File: config.mk
export PLATFORM = asap7
export DESIGN_NAME = dest_extract_flat
export DESIGN_NICKNAME = d
export VERILOG_FILES = /design/src/rtl/dest_packetizer_pkg.sv /design/src/rtl/dest_extract_if.sv /design/src/rtl/axi4s_reg_slice.sv /design/src/rtl/dest_extract.sv /design/src/flat_wrapper.sv
export SDC_FILE = /design/constraint.sdc
export NUM_CORES = 1
export LEC_CHECK = 0
export CAP_MARGIN = 30
export CORE_UTILIZATION = 50
export CORNER = BC
export CTS_CLUSTER_DIAMETER = 10
export CTS_CLUSTER_SIZE = 25
export DETAILED_ROUTE_END_ITERATION = 6
export DONT_BUFFER_PORTS = 1
export PLACE_DENSITY = 0.65
export SETUP_SLACK_MARGIN = 30.0
export SLEW_MARGIN = 30
export SYNTH_ARGS = -nofsm -noshare
export SYNTH_HDL_FRONTEND = slang
export SYNTH_HIERARCHICAL = 1
export SYNTH_MINIMUM_KEEP_SIZE = 0
export SYNTH_SLANG_ARGS = --single-unit
export TNS_END_PERCENT = 100
File: constraint.sdc
# times in ps, capacitances in fF
create_clock -name aclk -period 205 [get_ports aclk]
set_clock_uncertainty 15 [all_clocks]
set_input_delay 30.75 -clock aclk [delete_from_list [all_inputs] [get_ports aclk]]
set_output_delay 30.75 -clock aclk [all_outputs]
set_load 5 [all_outputs]
File: src/rtl/dest_packetizer_pkg.sv
// dest_packetizer_pkg: default widths and state encoding shared by the dest insert/extract blocks
package dest_packetizer_pkg;
  localparam int DATA_WIDTH_DEF = 8;
  localparam int ID_WIDTH_DEF = 3;
  typedef enum logic [1:0] {HEADER, PAYLOAD, DISCARD} state_t;
endpackage

File: src/rtl/dest_extract_if.sv
// dest_extract_if: AXI4-Stream beat bundle; master drives tvalid/tlast/tdata/tid, slave drives tready
interface dest_extract_if #(parameter int DW = 8, parameter int IW = 3);
  logic tvalid;
  logic tready;
  logic tlast;
  logic [DW-1:0] tdata;
  logic [IW-1:0] tid;
  modport master (output tvalid, tlast, tdata, tid, input tready);
  modport slave (input tvalid, tlast, tdata, tid, output tready);
endinterface

File: src/rtl/axi4s_reg_slice.sv
// axi4s_reg_slice: one-deep registered AXI4-Stream stage; in_* beat -> out_* one cycle later, holds while stalled
module axi4s_reg_slice #(
  parameter int DW = 8,
  parameter int IW = 3
) (
  input  logic clk,
  input  logic rst,
  input  logic in_valid,
  output logic in_ready,
  input  logic in_last,
  input  logic [DW-1:0] in_data,
  input  logic [IW-1:0] in_id,
  output logic out_valid,
  input  logic out_ready,
  output logic out_last,
  output logic [DW-1:0] out_data,
  output logic [IW-1:0] out_id
);
  assign in_ready = !out_valid || out_ready;
  always_ff @(posedge clk) begin
    if (rst) begin
      out_valid <= 1'b0;
      out_last <= 1'b0;
      out_data <= '0;
      out_id <= '0;
    end else if (in_ready) begin
      out_valid <= in_valid;
      if (in_valid) begin
        out_last <= in_last;
        out_data <= in_data;
        out_id <= in_id;
      end
    end
  end
endmodule

File: src/rtl/dest_extract.sv
// dest_extract: strips the header beat of each packet and forwards payload with the header id on initiator.tid
// Ports: aclk, areset (sync, active-high); target (slave stream in); initiator (master stream out, tid valid);
// hdr_only_drop pulse on header-only packet; id_err pulse on bad header when DEST_EXTRACT_ID_CHECK_EN is defined.
module dest_extract
  import dest_packetizer_pkg::*;
#(
  parameter int DATA_WIDTH = DATA_WIDTH_DEF,
  parameter int ID_WIDTH = ID_WIDTH_DEF
) (
  input  logic aclk,
  input  logic areset,
  dest_extract_if.slave target,
  dest_extract_if.master initiator,
  output logic hdr_only_drop
`ifdef DEST_EXTRACT_ID_CHECK_EN
  , output logic id_err
`endif
);
  state_t state;
  logic [ID_WIDTH-1:0] id_q;
  logic slice_ready;
  logic acc;
  logic hdr_bad;
`ifdef DEST_EXTRACT_ID_CHECK_EN
  if (ID_WIDTH < DATA_WIDTH) begin : g_chk
    assign hdr_bad = |target.tdata[DATA_WIDTH-1:ID_WIDTH];
  end else begin : g_nochk
    assign hdr_bad = 1'b0;
  end
`else
  assign hdr_bad = 1'b0;
`endif
  // headers and discarded beats never enter the slice, so they are absorbed even while it stalls
  assign target.tready = (state != PAYLOAD) || slice_ready;
  assign acc = target.tvalid && target.tready;
  always_ff @(posedge aclk) begin
    if (areset) begin
      state <= HEADER;
      id_q <= '0;
      hdr_only_drop <= 1'b0;
`ifdef DEST_EXTRACT_ID_CHECK_EN
      id_err <= 1'b0;
`endif
    end else begin
      hdr_only_drop <= acc && state == HEADER && target.tlast;
`ifdef DEST_EXTRACT_ID_CHECK_EN
      id_err <= acc && state == HEADER && hdr_bad;
`endif
      if (acc && state == HEADER) id_q <= target.tdata[ID_WIDTH-1:0];
      if (acc) state <= target.tlast ? HEADER : state == HEADER ? (hdr_bad ? DISCARD : PAYLOAD) : state;
    end
  end
  // tid is captured with each beat so a following header cannot alter a stalled beat
  axi4s_reg_slice #(.DW(DATA_WIDTH), .IW(ID_WIDTH)) u_slice (
    .clk(aclk),
    .rst(areset),
    .in_valid(target.tvalid && state == PAYLOAD),
    .in_ready(slice_ready),
    .in_last(target.tlast),
    .in_data(target.tdata),
    .in_id(id_q),
    .out_valid(initiator.tvalid),
    .out_ready(initiator.tready),
    .out_last(initiator.tlast),
    .out_data(initiator.tdata),
    .out_id(initiator.tid)
  );
endmodule

File: src/flat_wrapper.sv
// flat-port wrapper written by rule: the top's interface ports become plain ports
module dest_extract_flat import dest_packetizer_pkg::*;
#(
  parameter int DATA_WIDTH = DATA_WIDTH_DEF,
  parameter int ID_WIDTH = ID_WIDTH_DEF
)
  (aclk, areset, hdr_only_drop, target_tvalid, target_tlast, target_tdata, target_tid, target_tready, initiator_tvalid, initiator_tlast, initiator_tdata, initiator_tid, initiator_tready);
  dest_extract_if #(.DW(8), .IW(3)) target_i ();
  dest_extract_if #(.DW(8), .IW(3)) initiator_i ();
  input  logic aclk;
  input  logic areset;
  output logic hdr_only_drop;
  input wire logic [$bits(target_i.tvalid)-1:0] target_tvalid;
  input wire logic [$bits(target_i.tlast)-1:0] target_tlast;
  input wire logic [$bits(target_i.tdata)-1:0] target_tdata;
  input wire logic [$bits(target_i.tid)-1:0] target_tid;
  output wire logic [$bits(target_i.tready)-1:0] target_tready;
  output wire logic [$bits(initiator_i.tvalid)-1:0] initiator_tvalid;
  output wire logic [$bits(initiator_i.tlast)-1:0] initiator_tlast;
  output wire logic [$bits(initiator_i.tdata)-1:0] initiator_tdata;
  output wire logic [$bits(initiator_i.tid)-1:0] initiator_tid;
  input wire logic [$bits(initiator_i.tready)-1:0] initiator_tready;
  assign target_i.tvalid = target_tvalid;
  assign target_i.tlast = target_tlast;
  assign target_i.tdata = target_tdata;
  assign target_i.tid = target_tid;
  assign target_tready = target_i.tready;
  assign initiator_tvalid = initiator_i.tvalid;
  assign initiator_tlast = initiator_i.tlast;
  assign initiator_tdata = initiator_i.tdata;
  assign initiator_tid = initiator_i.tid;
  assign initiator_i.tready = initiator_tready;
  dest_extract #(.DATA_WIDTH(DATA_WIDTH), .ID_WIDTH(ID_WIDTH)) u_core (.aclk(aclk), .areset(areset), .target(target_i), .initiator(initiator_i), .hdr_only_drop(hdr_only_drop));
endmodule
==> results of run 1 <==
[layout make-up]
type                    count  area [um^2]  share of cell area [%]
inverters                  22        0.962                    7.28
flip-flops and latches     18         5.25                    39.7
well taps                  34        0.991                    7.50
repair buffers             18         1.41                    10.7
multi-input cells          43         4.39                    33.2
clock buffers               3        0.219                    1.65
[critical path: cells and delay by family, from the launching register on]
family / cells / cell delay, ps
simple gates: 2 / 49
flops: 1 / 41
[through the flow]
stage / cell area [um^2] / util, % / power [W] / hold slack [ps] / worst slack [ps]
6_report: 13.2 / 61.3 / 0.000245 / 0.496 / 35.6
5_1_grt: 13.2 / 61.3 / 0.000252 / 0.187 / 31.4
4_1_cts: 12.9 / 60.0 / 0.000245 / 0.367 / 33.1
3_5_place_dp: 11.8 / 54.6 / 0.000182 / 11.1 / 41.1
3_3_place_gp: 11.8 / 54.6 / 0.000182 / 10.8 / 42.7
2_1_floorplan: 11.2 / - / 0.000184 / 10.5 / 33.1
[registers in the layout (all words and copies together), names as in the netlist]
| register | flops |
|---|---|
| u_core/hdr_only_drop | 1 |
| u_core/id_q | 3 |
| u_core/state | 1 |
| u_core/u_slice/out_data | 8 |
| u_core/u_slice/out_id | 3 |
| u_core/u_slice/out_last | 1 |
| u_core/u_slice/out_valid | 1 |
[path summary, 6_finish.rpt]
kind                                             endpoint  slack (ps)  depth (start not counted)
setup / recovery                            target_tready          36                          2
hold / removal      u_core/u_slice/out_valid$_SDFFE_PP0P_         0.5                          3
setup reg to reg  u_core/u_slice/out_data[1]$_SDFFE_PP0P_          39                          6
hold reg to reg               u_core/id_q[0]$_SDFFE_PP0P_          35                          2
[kinds of logic (layout without fill, tap and decap cells)]
group           Yosys count  count (layout)  synth area share [%]
simple gates             21              21                  16.9
compound gates           22              22                  22.3
flops                    18              18                  46.9
buf+inv                  27              43                  13.8
[power breakdown]
part	leakage (nW)	internal (W)	switching, W
Combinational	4.73	0.0000181	0.0000230
Sequential	2.94	0.000140	0.00000442
Clock	0.130	0.0000201	0.0000391
Total	7.80	0.000179	0.0000665
[layout by cell type, fill, tap and decap left out, types with 2 or more instances in the layout]
master,instances
DFFHQNx1,18
AOI21x1,4
AND3x1,3
NAND2x1,12
BUFx3,2
AND2x2,2
BUFx2,18
INVx1,22
OA21x2,3
OA211x2,12
[what timing repair did]
| item | in CTS | in global routing |
|---|---|---|
| endpoints found under the hold margin | 14 | 3 |
| resized for setup | 0 | 1 |
| hold buffers | 12 | 3 |
| setup buffers | 1 | 0 |
| endpoints found under the setup margin | 1 | 1 |
[layer usage]
metal  GRT usage [%]  vias up
M7                 0        -
M6                 0        0
M5              3.08        0
M4              3.69       15
M3              8.94       56
M2              11.3      361
M1                 -      310
==> results.cfg, run 1 <==
[logic_synthesis]
synthTopCellsByCount = INVx1, DFFHQNx1, NAND2x1, OA211x2, AOI21x1
synth_area_um2 = 11.2
synth_cells = 88
synth_top_cell_by_area = DFFHQNx1
netlist-cell-type-count = 17
synth_flop_cell = DFFHQNx1
synth_seq_cells = 18
syn_avg_cell_area_um2 = 0.127
synth_fp_nets = 104
yosysWarnings = 34
yosysSeqAreaShare_pct = 46.9
synth.most_common_cell = INVx1
synth_area_leaders = DFFHQNx1, OA211x2, NAND2x1, INVx1, AOI21x1
synth-async-reset-ratio_pct = 0
synth_top_area_share_pct = 46.9

[timing]
tns_ps = 0
slew_headroom_pct = 84.6
worst_pin_slew_ps = 49.2
max_freq_mhz = 5900
period_share_pct = 82.6
period_minus_slack_ps = 169
setup_violations = 0
final_hold_viol_count = 0
slew_viol_final = 0
grt_setup_unrepaired = no

[detailed_routing]
wirelength_um = 177
ant_nets = 0
drc = 0
highest-signal-layer = M5
drt_iter0_markers = 18
via_count = 742
wl_m3_um = 70
wire_per_inst_um = 1.28
wl_m4_um = 26
first_pass_iters = 2
m2Wirelength_um = 69
via_per_inst = 5.38

[cts]
cts_tree = built
clockRootBuffer = BUFx2
clockBufferDepth = 2
clkTransAtPathRegs_ps = 23
cts-htree-levels = 1
clkLatencyLatePin_ps = 33
numCtsBuffers = 3
cts_sinks = 18

[grt]
grt_start_max_net_pins = 24
grtUsageTotal_pct = 5.40
grt_first_pass_wirelength_um = 301
grt_pass1_vias = 727
grt_overflow = 0

[final_layout]
diodes = 0
fin_cells = 138
fin_nets = 122
nFillCells = 115
area_growth_syn_to_layout_pct = 18.3
layout-drive-gt1-share_pct = 39.4

[placement]
portBuffers = 0
gp_congestion = 0.493
dp_hpwl_um = 123
dp.cells = 119

[critical_path]
path_max_fanout = 3
cpMaxStageDelayCell = DFFHQNx1
crit_chain = OR2x2 > OR2x4
arrival_ps = 124
crit_required_ps = 159
worstReg2RegStart = u_core/state[0]$_SDFFE_PP0P_
slowest_delay_ps = 41
crit_start = u_core/u_slice/out_valid$_SDFFE_PP0P_
critPathCaptureType = primary output
path_class = register to primary output
cp-start-kind = register

[floorplan]
pin_count = 31
fp.dieW_um = 6.73
core_area_um2 = 21.6
floorplan.initialDensity_pct = 51.9
dieArea_um2 = 45.3
row_count = 17
die_h_um = 6.73

[power]
p_leak_nw = 7.80
vdd_drop_max_uv = 4960
power.density_nw_per_um2 = 18500

[worst_hold_path]
hp-class = primary input to register
min-delay-start = areset

[run_status]
status = complete, no violations

[flow_run]
max-cap-violations = 0
No activity file was read; power rests on OpenSTA's default activity.
==> run 2: changes to the inputs <==
--- a/config.mk
+++ b/config.mk
@@ -5,6 +5,7 @@
 export SDC_FILE = /design/constraint.sdc
 export NUM_CORES = 1
 export LEC_CHECK = 0
+export ABC_AREA = 1
 export CAP_MARGIN = 30
 export CORE_UTILIZATION = 50
 export CORNER = BC
@@ -12,7 +13,7 @@
 export CTS_CLUSTER_SIZE = 25
 export DETAILED_ROUTE_END_ITERATION = 6
 export DONT_BUFFER_PORTS = 1
-export PLACE_DENSITY = 0.65
+export PLACE_DENSITY = 0.67
 export SETUP_SLACK_MARGIN = 30.0
 export SLEW_MARGIN = 30
 export SYNTH_ARGS = -nofsm -noshare
==> constraint.sdc (replaced) <==
# times in ps, capacitances in fF
create_clock -name aclk -period 146 [get_ports aclk]
set_clock_uncertainty 15 [all_clocks]
set_input_delay 21.9 -clock aclk [delete_from_list [all_inputs] [get_ports aclk]]
set_output_delay 21.9 -clock aclk [all_outputs]
set_load 5 [all_outputs]
==> run 2 against run 1 <==
The flow now finishes with violations (setup timing). Clock power up 44%. Critical path depth did not move. Critical endpoint unchanged. Synthesized area up 20%. Via count rose by 26%. Largest cell class is now multi-input combinational cells. Largest power group unchanged. Non-clock buffer count increased by 40. Register-to-register slack got worse by 48 ps. Combinational power rose to 3.7 times the previous value.
==> results.cfg, run 2 <==
[detailed_routing]
via_count = 935
wire_per_inst_um = 1.35
drc = 0
first_pass_iters = 2
via_per_inst = 4.90
wirelength_um = 258
ant_nets = 0
drt_iter0_markers = 9

[critical_path]
slowest_delay_ps = 43
worstReg2RegEnd = u_core/u_slice/out_data[2]$_SDFFE_PP0P_
cpMaxStageDelayCell = DFFHQNx1
crit_required_ps = 109
path_class = register to primary output
r2r_slack_ps = -9
critPathCaptureType = primary output
worstRegToRegCells = 6
crit_chain = OR2x6 > OR2x6
cpMostUsedCell = OR2x6
worstReg2RegStart = u_core/state[0]$_SDFFE_PP0P_
path_max_fanout = 2
arrival_ps = 119
cp-start-kind = register

[floorplan]
core_area_um2 = 24.9
fp.dieW_um = 7.18
row_count = 18
pin_count = 31
dieArea_um2 = 51.5
floorplan.initialDensity_pct = 53.7
die_h_um = 7.18

[timing]
max_freq_mhz = 6400
fin_ws_ps = -10.2
setup_violations = 13
period_share_pct = 107
worst_pin_slew_ps = 42.0
slew_headroom_pct = 86.9
tns_ps = -87.4
period_minus_slack_ps = 156
final_hold_viol_count = 0
hold_ws_ps = 0.590
grt_setup_unrepaired = yes
slew_viol_final = 0

[power]
power.density_nw_per_um2 = 22600
vdd_drop_max_uv = 11000
p_leak_nw = 14.8

[logic_synthesis]
synth_cells = 100
synth_top_area_share_pct = 39.2
synth_top_cell_by_area = DFFHQNx1
synth-async-reset-ratio_pct = 0
yosysWarnings = 34
netlist-cell-type-count = 16
synthTopCellsByCount = INVx1, DFFHQNx1, OAI21x1, NOR2x2
synth.most_common_cell = INVx1
syn_avg_cell_area_um2 = 0.134
synth_flop_cell = DFFHQNx1
synth_area_leaders = DFFHQNx1, OAI21x1, NOR2x2, AND2x4, INVx1
synth_seq_cells = 18
synth_area_um2 = 13.4
synth_fp_nets = 116
yosysSeqAreaShare_pct = 39.2

[final_layout]
diodes = 0
post-route-util_pct = 79.2
area_growth_syn_to_layout_pct = 47.4
final_cell_mix = BUFx2, BUFx3, DFFHQNx1, OAI21x1, INVx2
largest_registers = u_core/u_slice/out_data x8, u_core/id_q x3, u_core/u_slice/out_id x3
regMostFlops = u_core/u_slice/out_data
layout_commonest_cell = BUFx2
fin_nets = 173
nFillCells = 127
layout-drive-gt1-share_pct = 67.1
largest_reg_flops = 8
final_design_area_no_fill_um2 = 19.8

[grt]
grtUsageTotal_pct = 6.60
grt_start_max_net_pins = 10
grt_first_pass_wirelength_um = 425
grt_overflow = 0
grt_pass1_vias = 1034

[cts]
clockBufferDepth = 2
clockRootBuffer = BUFx2
numCtsBuffers = 3
cts_tree = built
clkLatencyLatePin_ps = 33
clkTransAtPathRegs_ps = 22
cts-htree-levels = 1
cts_sinks = 18

[placement]
gp_congestion = 0.487
dp_hpwl_um = 150
placed_area_um2 = 14.3
portBuffers = 0

[worst_hold_path]
min-delay-start = target_tdata[1]
min_to = u_core/u_slice/out_data[1]$_SDFFE_PP0P_
hp-class = primary input to register
hold_depth = 4

[run_status]
violations = setup timing
status = complete, but fails checks

[flow_run]
max-cap-violations = 0
-- run 2: changes by cell type after synthesis, moves of 2 or more --
cell	change
OAI21x1	+15
OA211x2	-12
NAND2x1	-9
NOR2x2	+9
AND2x4	+7
NOR2x1	+6
AND2x2	+5
AND3x1	-3
OA21x2	-3
INVx1	-2
-- run 2: stage by stage --
| step | setup WS, ps | cells | total power [W] |
|---|---|---|---|
| 3_5_place_dp | 1.82 | 135 | 0.000310 |
| 4_1_cts | -9.48 | 186 | 0.000436 |
| 6_report | -10.2 | 191 | 0.000446 |
| 5_1_grt | -13.8 | 191 | 0.000457 |
| 3_3_place_gp | 3.38 | 135 | 0.000309 |
| 2_1_floorplan | -6.80 | 100 | 0.000306 |
-- run 2: worst max-delay path by stage --
stage | depth (start not counted) | startpoint | endpoint
after floorplan | 6 | u_core/state[0]$_SDFFE_PP0P_ | u_core/u_slice/out_data[0]$_SDFFE_PP0P_
after global placement | 5 | u_core/state[0]$_SDFFE_PP0P_ | u_core/u_slice/out_id[2]$_SDFFE_PP0P_
after detailed placement | 5 | u_core/state[0]$_SDFFE_PP0P_ | u_core/u_slice/out_id[2]$_SDFFE_PP0P_
after CTS | 2 | u_core/u_slice/out_valid$_SDFFE_PP0P_ | target_tready
after global routing | 2 | u_core/u_slice/out_valid$_SDFFE_PP0P_ | target_tready
final | 2 | u_core/u_slice/out_valid$_SDFFE_PP0P_ | target_tready
-- run 2: timing repair --
item	4_1_cts	5_1_grt
endpoints found under the hold margin	18	1
setup buffers	15	4
pin swaps	14	10
resized for setup	28	4
hold buffers	31	1
setup endpoints to repair	33	33
gates cloned	2	0
-- run 2: cell type report --
cell class	instances	area, um^2	area share, %
Sequential cell	18	5.25	26.6
Multi-Input combinational cell	56	7.06	35.7
Tap cell	36	1.05	5.31
Clock buffer	3	0.219	1.11
Inverter	20	1.11	5.61
Timing Repair Buffer	58	5.07	25.7
-- run 2: kinds of logic (layout without fill, tap and decap cells) --
kind of cell / count (synthesis) / count (layout) / synth area share, %
AO/OA/AOI/OAI: 19 / 19 / 16.5
AND/OR/NAND/NOR: 37 / 37 / 32.0
buffers and inverters: 26 / 81 / 12.3
flip-flops: 18 / 18 / 39.2
-- run 2: per-layer routing --
metal  up-vias  track usage, %  routed length, um
M3          41            15.5                144
M1         405               -                  -
M7           -               0                  0
M5           0            2.43                 10
M2         473            11.5                 84
M4          16            2.46                 19
M6           0               0                  0
-- run 2: where the power goes --
group / switching [W] / internal (W)
Clock: 0.0000571 / 0.0000282
Combinational: 0.0000739 / 0.0000782
Sequential: 0.00000821 / 0.000201
Total: 0.000139 / 0.000307
-- run 2: worst max-delay path, delay by kind of cell (launching register included) --
kind	cells	cell delay, ps
flops	1	43
simple gates	2	42
==> run 3: changes to the inputs <==
--- a/config.mk
+++ b/config.mk
@@ -18,7 +18,5 @@
 export SLEW_MARGIN = 30
 export SYNTH_ARGS = -nofsm -noshare
 export SYNTH_HDL_FRONTEND = slang
-export SYNTH_HIERARCHICAL = 1
-export SYNTH_MINIMUM_KEEP_SIZE = 0
 export SYNTH_SLANG_ARGS = --single-unit
 export TNS_END_PERCENT = 100
==> run 3 against run 2 <==
The flow finishes with violations (hold timing, setup timing). First-iteration DRC count fell by 78%. Utilization fell by 14 points. Die area rose by 2.2%. Largest cell class unchanged.
==> results.cfg, run 3 <==
[run_status]
status = complete, but fails checks
violations = hold timing, setup timing

[power]
combPwrFrac_pct = 20.7
p_clk_share_pct = 25.4
seqPwrFrac_pct = 53.9
p_sw_share_pct = 29.4
p_leak_nw = 11.3
vdd_drop_max_uv = 8160
total_power_w = 0.000371
p_int_w = 0.000262
p_sw_w = 0.000109
power.density_nw_per_um2 = 21300

[logic_synthesis]
synth_top_cell_by_area = DFFHQNx1
synth_cells = 100
synthTopCellsByCount = INVx1, DFFHQNx1, AOI21x1, OAI21x1, NAND3x1
synth_top_area_share_pct = 38.0
synth_area_um2 = 13.8
yosysSeqAreaShare_pct = 38.0
synth-async-reset-ratio_pct = 0
netlist-cell-type-count = 18
syn_avg_cell_area_um2 = 0.138
synth.most_common_cell = INVx1
synth_fp_nets = 116
synth_area_leaders = DFFHQNx1, NAND3x1, AOI21x1, OAI21x1, INVx1
synth_flop_cell = DFFHQNx1
synth_seq_cells = 18
yosysWarnings = 1

[grt]
grt_overflow = 0
grt_pass1_vias = 918
globalRoutem2Util_pct = 13.3
m3_usage_pct = 12.4
grt_first_pass_wirelength_um = 405
top_usage_layer = M2
grtUsageTotal_pct = 6.30
grtUsagem4_pct = 2.19
grt_start_max_net_pins = 15

[critical_path]
crit_family = flip-flops
r2r_slack_ps = -5
arrival_ps = 161
worstRegToRegCells = 6
cp-start-kind = register
path_max_fanout = 5
crit_chain = NOR2x2 > BUFx3 > BUFx12f > BUFx12f > OAI21x1 > AOI21x1
worstReg2RegStart = u_core.u_slice.out_valid$_SDFFE_PP0P_
path_class = register to register
worst-path-buf-inv = 3
cpMaxStageDelayCell = DFFHQNx1
crit_required_ps = 156
slowest_delay_ps = 47
crit_start = u_core.u_slice.out_valid$_SDFFE_PP0P_
worstReg2RegEnd = u_core.u_slice.out_data[0]$_SDFFE_PP0P_
cpMostUsedCell = BUFx12f
critPathCaptureType = register

[detailed_routing]
first_pass_iters = 2
wirelength_um = 236
via_count = 866
via_per_inst = 5.38
drt_iter0_markers = 2
wire_per_inst_um = 1.47
ant_nets = 0
drc = 0

[worst_hold_path]
min_to = u_core.u_slice.out_id[2]$_SDFFE_PP0P_
min-delay-start = areset
hold_depth = 1
hp-class = primary input to register

[final_layout]
final_design_area_no_fill_um2 = 17.5
fin_nets = 140
regMostFlops = u_core.u_slice.out_data
largest_registers = u_core.u_slice.out_data x8, u_core.id_q x3, u_core.u_slice.out_id x3
post-route-util_pct = 65.6
diodes = 0
largest_reg_flops = 8
layout_commonest_cell = BUFx2
area_growth_syn_to_layout_pct = 26.4
layout-drive-gt1-share_pct = 43.9
final_cell_mix = BUFx2, DFFHQNx1, AOI21x1, OAI21x1, INVx2

[cts]
cts-htree-levels = 1
clockRootBuffer = BUFx2
clockBufferDepth = 2
cts_sinks = 18
clkLatencyLatePin_ps = 33
hold_buffers = 15
clkTransAtPathRegs_ps = 23
cts_tree = built
numCtsBuffers = 3

[placement]
portBuffers = 0
placed_area_um2 = 14.2
gp_congestion = 0.472
dp_hpwl_um = 157

[timing]
slew_headroom_pct = 82.8
grt_setup_unrepaired = yes
worst_pin_slew_ps = 55.0
setup_violations = 13
period_share_pct = 104
fin_ws_ps = -5.46
final_hold_viol_count = 13
slew_viol_final = 0
hold_ws_ps = -35.5
tns_ps = -38.2
max_freq_mhz = 6600
period_minus_slack_ps = 151

[floorplan]
dieArea_um2 = 52.6
pin_count = 31
die_h_um = 7.25
floorplan.initialDensity_pct = 51.9
fp.dieW_um = 7.25
core_area_um2 = 26.6
row_count = 19

[flow_run]
max-cap-violations = 0
run 3: repair_timing:
item	CTS	global route
cloned	2	0
setup buffers	7	0
setup endpoints to repair	33	32
endpoints found under the hold margin	18	13
pin swaps	2	6
resized for setup	31	2
run 3: final cells by class:
class | instances | area, um^2
tap | 38 | 1.11
inverter | 24 | 1.43
fill | 149 | 9.14
sequential | 18 | 5.26
multi-input combinational | 52 | 6.63
clock buffer | 4 | 0.292
timing repair buffer | 24 | 2.61
timing repair inverter | 1 | 0.117
run 3: worst max-delay path by stage:
stage               slack [ps]                                      end  cells past startpoint
floorplan                   10  u_core.u_slice.out_data[6]$_SDFFE_PP0P_                      5
global placement             5    u_core.u_slice.out_id[2]$_SDFFE_PP0P_                      4
detailed placement           5    u_core.u_slice.out_id[2]$_SDFFE_PP0P_                      4
CTS                         -5                            target_tready                      2
global route                -9    u_core.u_slice.out_id[1]$_SDFFE_PP0P_                      6
finish                      -5  u_core.u_slice.out_data[0]$_SDFFE_PP0P_                      6
run 3: worst register-to-register path: stages (launching register included):
cell	delay, ps
DFFHQNx1	47
NOR2x2	14
BUFx3	17
BUFx12f	16
BUFx12f	16
OAI21x1	9
AOI21x1	9
run 3: logic make-up after synthesis:
logic type             after synthesis  synth area share [%]
AO/OA/AOI/OAI                       33                  27.6
flip-flops                          18                  38.0
buffers and inverters               30                  14.8
AND/OR/NAND/NOR                     19                  19.6
run 3: layer usage:
| metal | vias to the layer above | routed length (um) |
|---|---|---|
| M7 | - | 0 |
| M6 | 0 | 0 |
| M5 | 0 | 18 |
| M4 | 18 | 19 |
| M3 | 41 | 111 |
| M2 | 446 | 86 |
| M1 | 361 | - |
run 3: power groups by stage:
stage	clock network (W)	registers, W	logic [W]
after global placement	0	0.000207	0.0000522
after global routing	0.000101	0.000201	0.0000801
after detailed placement	0	0.000207	0.0000528
final	0.0000943	0.000200	0.0000768
after CTS	0.0000971	0.000200	0.0000763
after floorplan	0	0.000207	0.0000587
run 3: metrics by stage:
step	cells	setup slack (ps)
after CTS	161	-4.75
final	161	-5.46
after global placement	133	4.70
after detailed placement	133	4.82
after floorplan	100	9.83
after global routing	161	-8.86
